$ cat src/rtl/serial_pkg.sv
// Shared types and constants for the serial shift register / deframer pair.
package serial_pkg;

    typedef enum logic [0:0] {
        HUNT    = 1'b0,
        COLLECT = 1'b1
    } state_e;

    localparam logic DIR_MSB_FIRST = 1'b1;
    localparam logic DIR_LSB_FIRST = 1'b0;

    localparam int       DEFAULT_WIDTH     = 4;
    localparam logic [3:0] DEFAULT_SYNC_WORD = 4'b1010;

endpackage

$ cat src/rtl/serial_deframer_if.sv
// Parallel word handshake between the deframer (master) and its sink (slave).
interface serial_deframer_if #(
    parameter int WIDTH = 4
);
    logic [WIDTH-1:0] data_out;
    logic             data_valid;
    logic             data_ready;
    logic             locked;
    logic             overrun;
    logic             clear_overrun;

    modport master (
        output data_out, data_valid, locked, overrun,
        input  data_ready, clear_overrun
    );

    modport slave (
        input  data_out, data_valid, locked, overrun,
        output data_ready, clear_overrun
    );
endinterface

$ cat src/rtl/serial_deframer_hold.sv
// Output word register with valid/ready handshake and sticky overrun flag.
module serial_deframer_hold #(
    parameter int WIDTH = 4
) (
    input  logic             clk,
    input  logic             reset,
    input  logic             load,
    input  logic [WIDTH-1:0] word,
    input  logic             data_ready,
    input  logic             clear_overrun,
    output logic [WIDTH-1:0] data_out,
    output logic             data_valid,
    output logic             overrun
);

    logic [WIDTH-1:0] data_r;
    logic             valid_r;
    logic             overrun_r;

    // Word register: a new word is dropped only when the slot is full and not being drained.
    always_ff @(posedge clk) begin
        if (reset) begin
            data_r    <= {WIDTH{1'b0}};
            valid_r   <= 1'b0;
            overrun_r <= 1'b0;
        end else begin
            if (load) begin
                if (!valid_r || data_ready) begin
                    data_r  <= word;
                    valid_r <= 1'b1;
                end
            end else if (valid_r && data_ready) begin
                valid_r <= 1'b0;
            end

            if (load && valid_r && !data_ready) begin
                overrun_r <= 1'b1;
            end else if (clear_overrun) begin
                overrun_r <= 1'b0;
            end
        end
    end

    assign data_out   = data_r;
    assign data_valid = valid_r;
    assign overrun    = overrun_r;

endmodule

$ cat src/rtl/serial_deframer.sv
// Sync-word hunter and frame collector feeding a single-entry output word register.
module serial_deframer
    import serial_pkg::*;
#(
    parameter int               WIDTH       = DEFAULT_WIDTH,
    parameter logic [WIDTH-1:0] SYNC_WORD   = WIDTH'(DEFAULT_SYNC_WORD),
    parameter int               FRAME_WORDS = 4
) (
    input  logic clk,
    input  logic reset,
    input  logic enable,
    input  logic serial_in,
    input  logic direction,
    serial_deframer_if.master bus
);

    localparam int         CW        = $clog2(WIDTH + 1);
    localparam logic [7:0] LAST_WORD = 8'(FRAME_WORDS - 1);

    state_e           state_r;
    logic [WIDTH-1:0] window_r;
    logic [WIDTH-1:0] shreg_r;
    logic [CW-1:0]    hunt_cnt_r;
    logic [CW-1:0]    bit_cnt_r;
    logic [7:0]       word_cnt_r;
    logic             dir_r;
    logic             locked_r;

    logic [WIDTH-1:0] window_nxt_s;
    logic [WIDTH-1:0] shreg_nxt_s;
    logic             dir_eff_s;
    logic             word_done_s;

    // Next window/shift values; the first bit of a word uses the live direction input.
    always_comb begin
        window_nxt_s = {window_r[WIDTH-2:0], serial_in};
        dir_eff_s    = (bit_cnt_r == CW'(0)) ? direction : dir_r;
        if (dir_eff_s == DIR_MSB_FIRST) begin
            shreg_nxt_s = {shreg_r[WIDTH-2:0], serial_in};
        end else begin
            shreg_nxt_s = {serial_in, shreg_r[WIDTH-1:1]};
        end
        if (enable && (state_r == COLLECT) && (bit_cnt_r == CW'(WIDTH - 1))) begin
            word_done_s = 1'b1;
        end else begin
            word_done_s = 1'b0;
        end
    end

    // Frame FSM: hunt for sync, then collect FRAME_WORDS words before hunting again.
    always_ff @(posedge clk) begin
        if (reset) begin
            state_r    <= HUNT;
            window_r   <= {WIDTH{1'b0}};
            shreg_r    <= {WIDTH{1'b0}};
            hunt_cnt_r <= CW'(0);
            bit_cnt_r  <= CW'(0);
            word_cnt_r <= 8'd0;
            dir_r      <= DIR_MSB_FIRST;
            locked_r   <= 1'b0;
        end else if (enable) begin
            case (state_r)
                HUNT: begin
                    window_r <= window_nxt_s;
                    if (hunt_cnt_r != CW'(WIDTH)) begin
                        hunt_cnt_r <= hunt_cnt_r + CW'(1);
                    end
                    if ((window_nxt_s == SYNC_WORD) && (hunt_cnt_r >= CW'(WIDTH - 1))) begin
                        state_r    <= COLLECT;
                        locked_r   <= 1'b1;
                        bit_cnt_r  <= CW'(0);
                        word_cnt_r <= 8'd0;
                    end
                end
                COLLECT: begin
                    shreg_r <= shreg_nxt_s;
                    if (bit_cnt_r == CW'(0)) begin
                        dir_r <= direction;
                    end
                    if (word_done_s) begin
                        bit_cnt_r <= CW'(0);
                        if (word_cnt_r == LAST_WORD) begin
                            state_r    <= HUNT;
                            locked_r   <= 1'b0;
                            window_r   <= {WIDTH{1'b0}};
                            hunt_cnt_r <= CW'(0);
                            word_cnt_r <= 8'd0;
                        end else begin
                            word_cnt_r <= word_cnt_r + 8'd1;
                        end
                    end else begin
                        bit_cnt_r <= bit_cnt_r + CW'(1);
                    end
                end
                default: begin
                    state_r  <= HUNT;
                    locked_r <= 1'b0;
                end
            endcase
        end
    end

    assign bus.locked = locked_r;

    serial_deframer_hold #(
        .WIDTH (WIDTH)
    ) u_hold (
        .clk           (clk),
        .reset         (reset),
        .load          (word_done_s),
        .word          (shreg_nxt_s),
        .data_ready    (bus.data_ready),
        .clear_overrun (bus.clear_overrun),
        .data_out      (bus.data_out),
        .data_valid    (bus.data_valid),
        .overrun       (bus.overrun)
    );

endmodule

$ cat src/flat_wrapper.sv
// flat-port wrapper written by rule: the top's interface ports become plain ports
module serial_deframer_flat import serial_pkg::*;
#(
    parameter int               WIDTH       = DEFAULT_WIDTH,
    parameter logic [WIDTH-1:0] SYNC_WORD   = WIDTH'(DEFAULT_SYNC_WORD),
    parameter int               FRAME_WORDS = 4
)
  (clk, reset, enable, serial_in, direction, bus_data_out, bus_data_valid, bus_locked, bus_overrun, bus_data_ready, bus_clear_overrun);
  serial_deframer_if #(.WIDTH(WIDTH)) bus_i ();
  input  logic clk;
  input  logic reset;
  input  logic enable;
  input  logic serial_in;
  input  logic direction;
  output wire logic [$bits(bus_i.data_out)-1:0] bus_data_out;
  output wire logic [$bits(bus_i.data_valid)-1:0] bus_data_valid;
  output wire logic [$bits(bus_i.locked)-1:0] bus_locked;
  output wire logic [$bits(bus_i.overrun)-1:0] bus_overrun;
  input wire logic [$bits(bus_i.data_ready)-1:0] bus_data_ready;
  input wire logic [$bits(bus_i.clear_overrun)-1:0] bus_clear_overrun;
  assign bus_data_out = bus_i.data_out;
  assign bus_data_valid = bus_i.data_valid;
  assign bus_locked = bus_i.locked;
  assign bus_overrun = bus_i.overrun;
  assign bus_i.data_ready = bus_data_ready;
  assign bus_i.clear_overrun = bus_clear_overrun;
  serial_deframer #(.WIDTH(WIDTH), .SYNC_WORD(SYNC_WORD), .FRAME_WORDS(FRAME_WORDS)) u_core (.clk(clk), .reset(reset), .enable(enable), .serial_in(serial_in), .direction(direction), .bus(bus_i));
endmodule
$ cat config.mk
export PLATFORM = asap7
export DESIGN_NAME = serial_deframer_flat
export DESIGN_NICKNAME = d
export VERILOG_FILES = /design/src/rtl/serial_pkg.sv /design/src/rtl/serial_deframer_if.sv /design/src/rtl/serial_deframer_hold.sv /design/src/rtl/serial_deframer.sv /design/src/flat_wrapper.sv
export SDC_FILE = /design/constraint.sdc
export NUM_CORES = 1
export LEC_CHECK = 0
export ABC_CLOCK_PERIOD_IN_PS = 160
export BUFFER_PORTS_ARGS = -buffer_cell BUFx4_ASAP7_75t_R
export CORE_MARGIN = 1.5
export CORE_UTILIZATION = 54
export CORNER = BC
export DETAILED_ROUTE_END_ITERATION = 12
export GPL_TIMING_DRIVEN = 0
export PLACE_DENSITY = 0.78
export SYNTH_ARGS = -nofsm -noshare
export SYNTH_HDL_FRONTEND = slang
export SYNTH_SLANG_ARGS = --single-unit
$ cat constraint.sdc
# times in ps, capacitances in fF
create_clock -name clk -period 160 [get_ports clk]
set_input_delay 16 -clock clk [delete_from_list [all_inputs] [get_ports clk]]
set_output_delay 16 -clock clk [all_outputs]
set_load 3 [all_outputs]
==> impl_metrics.yaml, run 1 <==
outcome:
  status: "finished, violations left"
  violations: "negative setup slack"
yosys:
  synth_ff_type: "DFFHQNx1"
  synth.distinct_cells: 34
  synth.avg_cell_area_um2: 0.125
  yosys_warnings: 1
  seq_area_frac_synth: 0.332
  netlist_area_um2: 26.3
  synth_seq_cells: 30
  synthArstFlopShare: 0
  syn_nets: 217
  synth_cells: 210
floorplan:
  start_util: 0.560
  die_w_um: 9.98
  core_um2: 47.0
  ios: 14
  die_area_um2: 99.7
  die_height_um: 9.98
  num_rows: 25
sta:
  whs_ps: 7.28
  setup_violations: 16
  slew_viol_final: 0
  layout_setup_ws_ps: -7.63
  post-route-period-util: 1.05
  rsz0062_at_grt: "true"
  tns_ps: -52.4
  min_period_ps: 168
  finalHoldViolations: 0
  worst_pin_slew_ps: 56.1
  finalClockSkew_ps: 3.02
  max_slew_margin: 0.825
  max_freq_ghz: 5.97
global_route:
  grt_pass1_wl_um: 913
  overflow: 0
  track_usage: 0.0716
  grt_pass1_vias: 1883
  grt_max_degree: 11
hold_path:
  min_from: "bus_data_ready"
  min_path_type: "in2reg"
power:
  intPower_uw: 378
  pwr-share-clk: 0.298
  netSwitchingFraction: 0.267
  p_seq_frac: 0.565
  p_comb_frac: 0.137
  switchingPower_uw: 138
  power_uw: 516
  peakVddDrop_v: 0.00447
  power_leakage_nw: 24.3
  p_per_area_nw_per_um2: 15300
clocking:
  cts_made_buffers: 5
  cts_tree: "built"
  htree_levels: 2
  path_clk_slew_ps: 21
  clockBufferDepth: 2
  clock-sinks: 30
  clkLatencyLatePin_ps: 37
  cts-root-buf: "BUFx2"
drt:
  ant_nets: 0
  drt_drc_violations_left: 0
  vias: 2210
  wire_per_inst_um: 1.84
  dr.pass1.iters: 4
  wirelength_um: 562
  viasPerCell: 7.22
  drt_iter0_drc: 47
worst_setup_path:
  critPathKind: "reg2reg"
  start_kind: "flop"
  cp.arrival_ps: 203
  r2r_start: "u_core.window_r[2]"
  crit_chain: "OR2x2, OR5x2, BUFx6f, AND3x1, OA211x2"
  slowest_stage: "DFFHQNx2"
  path_buf_inv: 1
  crit_start: "u_core.window_r[2]"
  cpPeakStageDelay_ps: 49
  crit_family: "simple AND/OR/NAND/NOR gates"
  worstPathMaxFanout: 5
  setup.worst_path.end_class: "flop"
  cp_data_required_time_ps: 195
placement:
  globalplace.congestion: 0.501
  hpwl_um: 340
  io_buffers: 13
  dpl_cell_area_um2: 29.6
layout:
  nets: 263
  drive_gt1_frac: 0.430
  fin_util: 0.716
  fillCellCount: 252
  fin_area_um2: 33.7
  area_growth_pct: 27.8
  diodes: 0
run:
  drv_cap: 0
[final timing paths]
kind              slack, ps                        to  depth (start not counted)
setup reg to reg         -8      u_core.word_cnt_r[0]                          5
setup / recovery         -8      u_core.word_cnt_r[0]                          5
hold / removal            7  u_core.u_hold.data_valid                          3
hold reg to reg          48         u_core.bus.locked                          2
[cells in the mapped netlist (4+ instances only)]
library cell / number / area (um^2)
DFFHQNx1: 30 / 8.75
INVx1: 26 / 1.14
AND3x1: 15 / 1.31
NOR2x1: 13 / 1.14
OR3x1: 12 / 1.05
AO21x1: 11 / 0.962
AOI21x1: 11 / 1.28
BUFx2: 11 / 0.802
OA21x2: 10 / 1.02
NAND2x1: 7 / 0.612
AND5x1: 6 / 0.700
AOI211x1: 5 / 0.875
OR5x1: 5 / 0.583
AND2x2: 4 / 0.350
AO32x1: 4 / 0.467
OA31x2: 4 / 0.875
OAI21x1: 4 / 0.467
OAI22x1: 4 / 0.583
OR2x2: 4 / 0.350
[logic make-up after synthesis]
group / Yosys count / share of synthesized area
buffers and inverters: 44 / 0.102
AO/OA/AOI/OAI: 59 / 0.281
flip-flops: 30 / 0.332
XOR/XNOR: 1 / 0.00609
AND/OR/NAND/NOR: 76 / 0.279
[stage by stage]
step | cells | setup WS (ps)
2_1_floorplan | 210 | -12.0
4_1_cts | 299 | -8.58
3_5_place_dp | 273 | -19.9
6_report | 306 | -7.63
5_1_grt | 306 | -9.26
3_3_place_gp | 273 | -20.3
[registers in the layout, summed over array words and instances, names as in the netlist]
| signal | cells |
|---|---|
| u_core.word_cnt_r | 8 |
| u_core.bit_cnt_r | 3 |
| u_core.hunt_cnt_r | 3 |
| u_core.window_r | 3 |
| u_core.shreg_r | 4 |
| u_core.bus.locked | 1 |
| u_core.u_hold.data_valid | 1 |
| u_core.dir_r | 1 |
| u_core.u_hold.overrun | 1 |
| u_core.u_hold.data_out | 4 |
| u_core.state_r | 1 |
[per-layer routing]
| metal | wire, um | share of wire | GRT usage | vias to the layer above |
|---|---|---|---|---|
| M7 | 0 | 0 | 0 | - |
| M6 | 0 | 0 | 0 | 0 |
| M5 | 18 | 0.032 | 0.0232 | 2 |
| M4 | 53 | 0.094 | 0.0171 | 25 |
| M3 | 285 | 0.51 | 0.144 | 156 |
| M2 | 204 | 0.36 | 0.162 | 1186 |
| M1 | - | - | - | 841 |
[tightest hold or removal path, stage by stage]
cell,delay (ps)
BUFx4,14
NOR2x1,9
OA21x2,17
[cell usage in the layout (no fill, tap or decap), drive strengths merged, types with 5 or more instances in the layout]
cell type	n
AND3	15
NOR2	13
AND5	6
OR3	12
AND4	5
DFFHQN	30
OR5	6
NAND2	7
AO21	11
BUF	62
OA21	10
INV	27
AOI211	5
AOI21	11
[area by class of cell]
| type | count | area (um^2) | area share |
|---|---|---|---|
| multi-input combinational | 137 | 16.3 | 0.485 |
| sequential | 30 | 8.82 | 0.262 |
| timing repair buffer | 42 | 4.01 | 0.119 |
| tap | 50 | 1.46 | 0.0433 |
| buffer | 13 | 1.30 | 0.0385 |
| inverter | 27 | 1.24 | 0.0368 |
| clock buffer | 7 | 0.510 | 0.0152 |
[power by group through the flow]
stage	clock (mW)	combinational (mW)	sequential, mW
2_1_floorplan	0	0.0510	0.302
3_3_place_gp	0	0.0624	0.302
3_5_place_dp	0	0.0625	0.302
4_1_cts	0.154	0.0730	0.291
5_1_grt	0.162	0.0731	0.292
6_report	0.154	0.0706	0.291
[repair_timing]
action	CTS	global route
hold buffers	0	0
resized for setup	18	5
setup endpoints to repair	20	23
setup buffers	16	10
pin swaps	8	11
cloned	3	1
(Power assumes the default switching activity.)
==> run 2: changes to the inputs <==
SETUP_SLACK_MARGIN = 20.0   (was default)
==> run 2 against run 1 <==
Compared with the run above:
- largest cell class unchanged
- largest power group unchanged
- die area stayed put
- the run still ends with negative setup slack unresolved
- clock power about the same
- non-clock buffer count grew 5
- worst hold slack worse by 1.1 ps
- final area is 3.2% higher
- final cell count increased by 1.6%
- sequential share of layout area fell by 0.82 points
==> impl_metrics.yaml, run 2 (same netlist as run 1, synthesis figures left out) <==
drt:
  drt_iter0_drc: 55
  wl_m2_um: 223
  drt_drc_violations_left: 0
  viasPerCell: 6.99
  wire_per_inst_um: 1.85
  wl_m4_um: 55
  ant_nets: 0
  route.m3.wl_um: 290
  dr.pass1.iters: 3
  wirelength_um: 576
  vias: 2175
layout:
  drive_gt1_frac: 0.460
  regMostFlops: "u_core.word_cnt_r"
  largest_reg_flops: 8
  diodes: 0
  fillCellCount: 238
  layout.cells.most_common_list: "BUFx3 (32), INVx1 (26), DFFHQNx1 (25)"
  nets: 268
  area_growth_pct: 31.9
  layout_commonest_cell: "BUFx3"
sta:
  layout_setup_ws_ps: -5.23
  rsz0062_at_grt: "true"
  slew_viol_final: 0
  max_freq_ghz: 6.05
  setup_violations: 17
  finalClockSkew_ps: 3.68
  post-route-period-util: 1.03
  max_slew_margin: 0.813
  tns_ps: -37.0
  worst_pin_slew_ps: 59.9
  finalHoldViolations: 0
  min_period_ps: 165
run:
  drv_cap: 0
power:
  intPower_uw: 384
  power_leakage_nw: 25.4
  power_uw: 524
  pwr-share-clk: 0.293
  netSwitchingFraction: 0.267
  p_comb_frac: 0.154
  p_per_area_nw_per_um2: 15100
  p_seq_frac: 0.553
  switchingPower_uw: 140
  peakVddDrop_v: 0.00323
worst_setup_path:
  slowest_stage: "DFFHQNx1"
  cp_data_required_time_ps: 189
  cp.arrival_ps: 195
  start_kind: "flop"
  crit_chain: "BUFx6f, BUFx3, OAI21x1, AND5x2, OA21x2, OA211x2"
  cpPeakStageDelay_ps: 40
  critPathKind: "reg2reg"
  worstPathMaxFanout: 5
  setup.worst_path.end_class: "flop"
floorplan:
  die_area_um2: 99.7
  core_um2: 47.0
  die_height_um: 9.98
  num_rows: 25
  die_w_um: 9.98
  ios: 14
  start_util: 0.560
clocking:
  path_clk_slew_ps: 20
  cts-root-buf: "BUFx2"
  clkLatencyLatePin_ps: 37
  cts_tree: "built"
  clockBufferDepth: 2
  cts_made_buffers: 5
  clock-sinks: 30
  cts_hold_buf: 0
  htree_levels: 2
placement:
  hpwl_um: 346
  globalplace.congestion: 0.518
  io_buffers: 13
global_route:
  overflow: 0
  track_usage: 0.0738
  gr-usage-m3: 0.149
  grt_pass1_vias: 1978
  grt_use_m2: 0.170
  grt_pass1_wl_um: 946
  grt_busiest_layer: "M2"
  grt_max_degree: 11
  grt_util_m4: 0.0212
hold_path:
  min_path_type: "in2reg"
outcome:
  status: "finished, violations left"
  violations: "negative setup slack"
[run 2: final timing paths]
check / to / slack [ps] / startpoint / depth (start not counted)
setup / recovery: u_core.word_cnt_r[0] / -5 / u_core.hunt_cnt_r[0] / 6
hold / removal: u_core.u_hold.data_valid / 6 / bus_data_ready / 3
setup reg to reg: u_core.word_cnt_r[0] / -5 / u_core.hunt_cnt_r[0] / 6
hold reg to reg: u_core.bus.locked / 49 / u_core.bus.locked / 2
[run 2: layout make-up]
cell class,count,area [um^2],area share
multi-input combinational,137,16.8,0.484
sequential,30,8.82,0.254
timing repair buffer,43,4.16,0.120
buffer,17,1.76,0.0508
tap,50,1.46,0.0419
inverter,27,1.24,0.0357
clock buffer,7,0.510,0.0147
[run 2: power by group through the flow]
stage	logic (mW)	clock network [mW]	registers, mW
6_report	0.0808	0.153	0.290
5_1_grt	0.0828	0.164	0.290
4_1_cts	0.0770	0.155	0.290
3_5_place_dp	0.0635	0	0.302
3_3_place_gp	0.0633	0	0.302
2_1_floorplan	0.0520	0	0.302
[run 2: critical path, delay by kind of cell, from the launching register on]
| family | cells | cell delay [ps] |
|---|---|---|
| AOI/OAI and AO/OA | 3 | 50 |
| DFF | 1 | 40 |
| and+or+nand+nor | 1 | 38 |
| buffers and inverters | 2 | 28 |
[run 2: repair_timing]
action	CTS	global route
setup buffers	24	3
setup endpoints to repair	28	30
gates cloned	4	0
pin swaps	14	10
gates resized for setup	19	5
[run 2: through the flow]
step	hold WS, ps	cell area [um^2]	worst slack, ps	util	instances
2_1_floorplan	28.8	27.2	-11.8	-	210
3_3_place_gp	47.2	30.0	-19.2	0.637	273
3_5_place_dp	47.3	30.0	-19.6	0.637	273
4_1_cts	6.10	34.2	-4.42	0.727	308
5_1_grt	4.24	34.8	-8.17	0.739	311
6_report	6.19	34.8	-5.23	0.739	311
[run 2: per-layer routing]
metal / vias to the layer above / share of wire
M7: - / 0
M3: 143 / 0.50
M4: 12 / 0.095
M2: 1169 / 0.39
M5: 0 / 0.010
M6: 0 / 0
M1: 851 / -
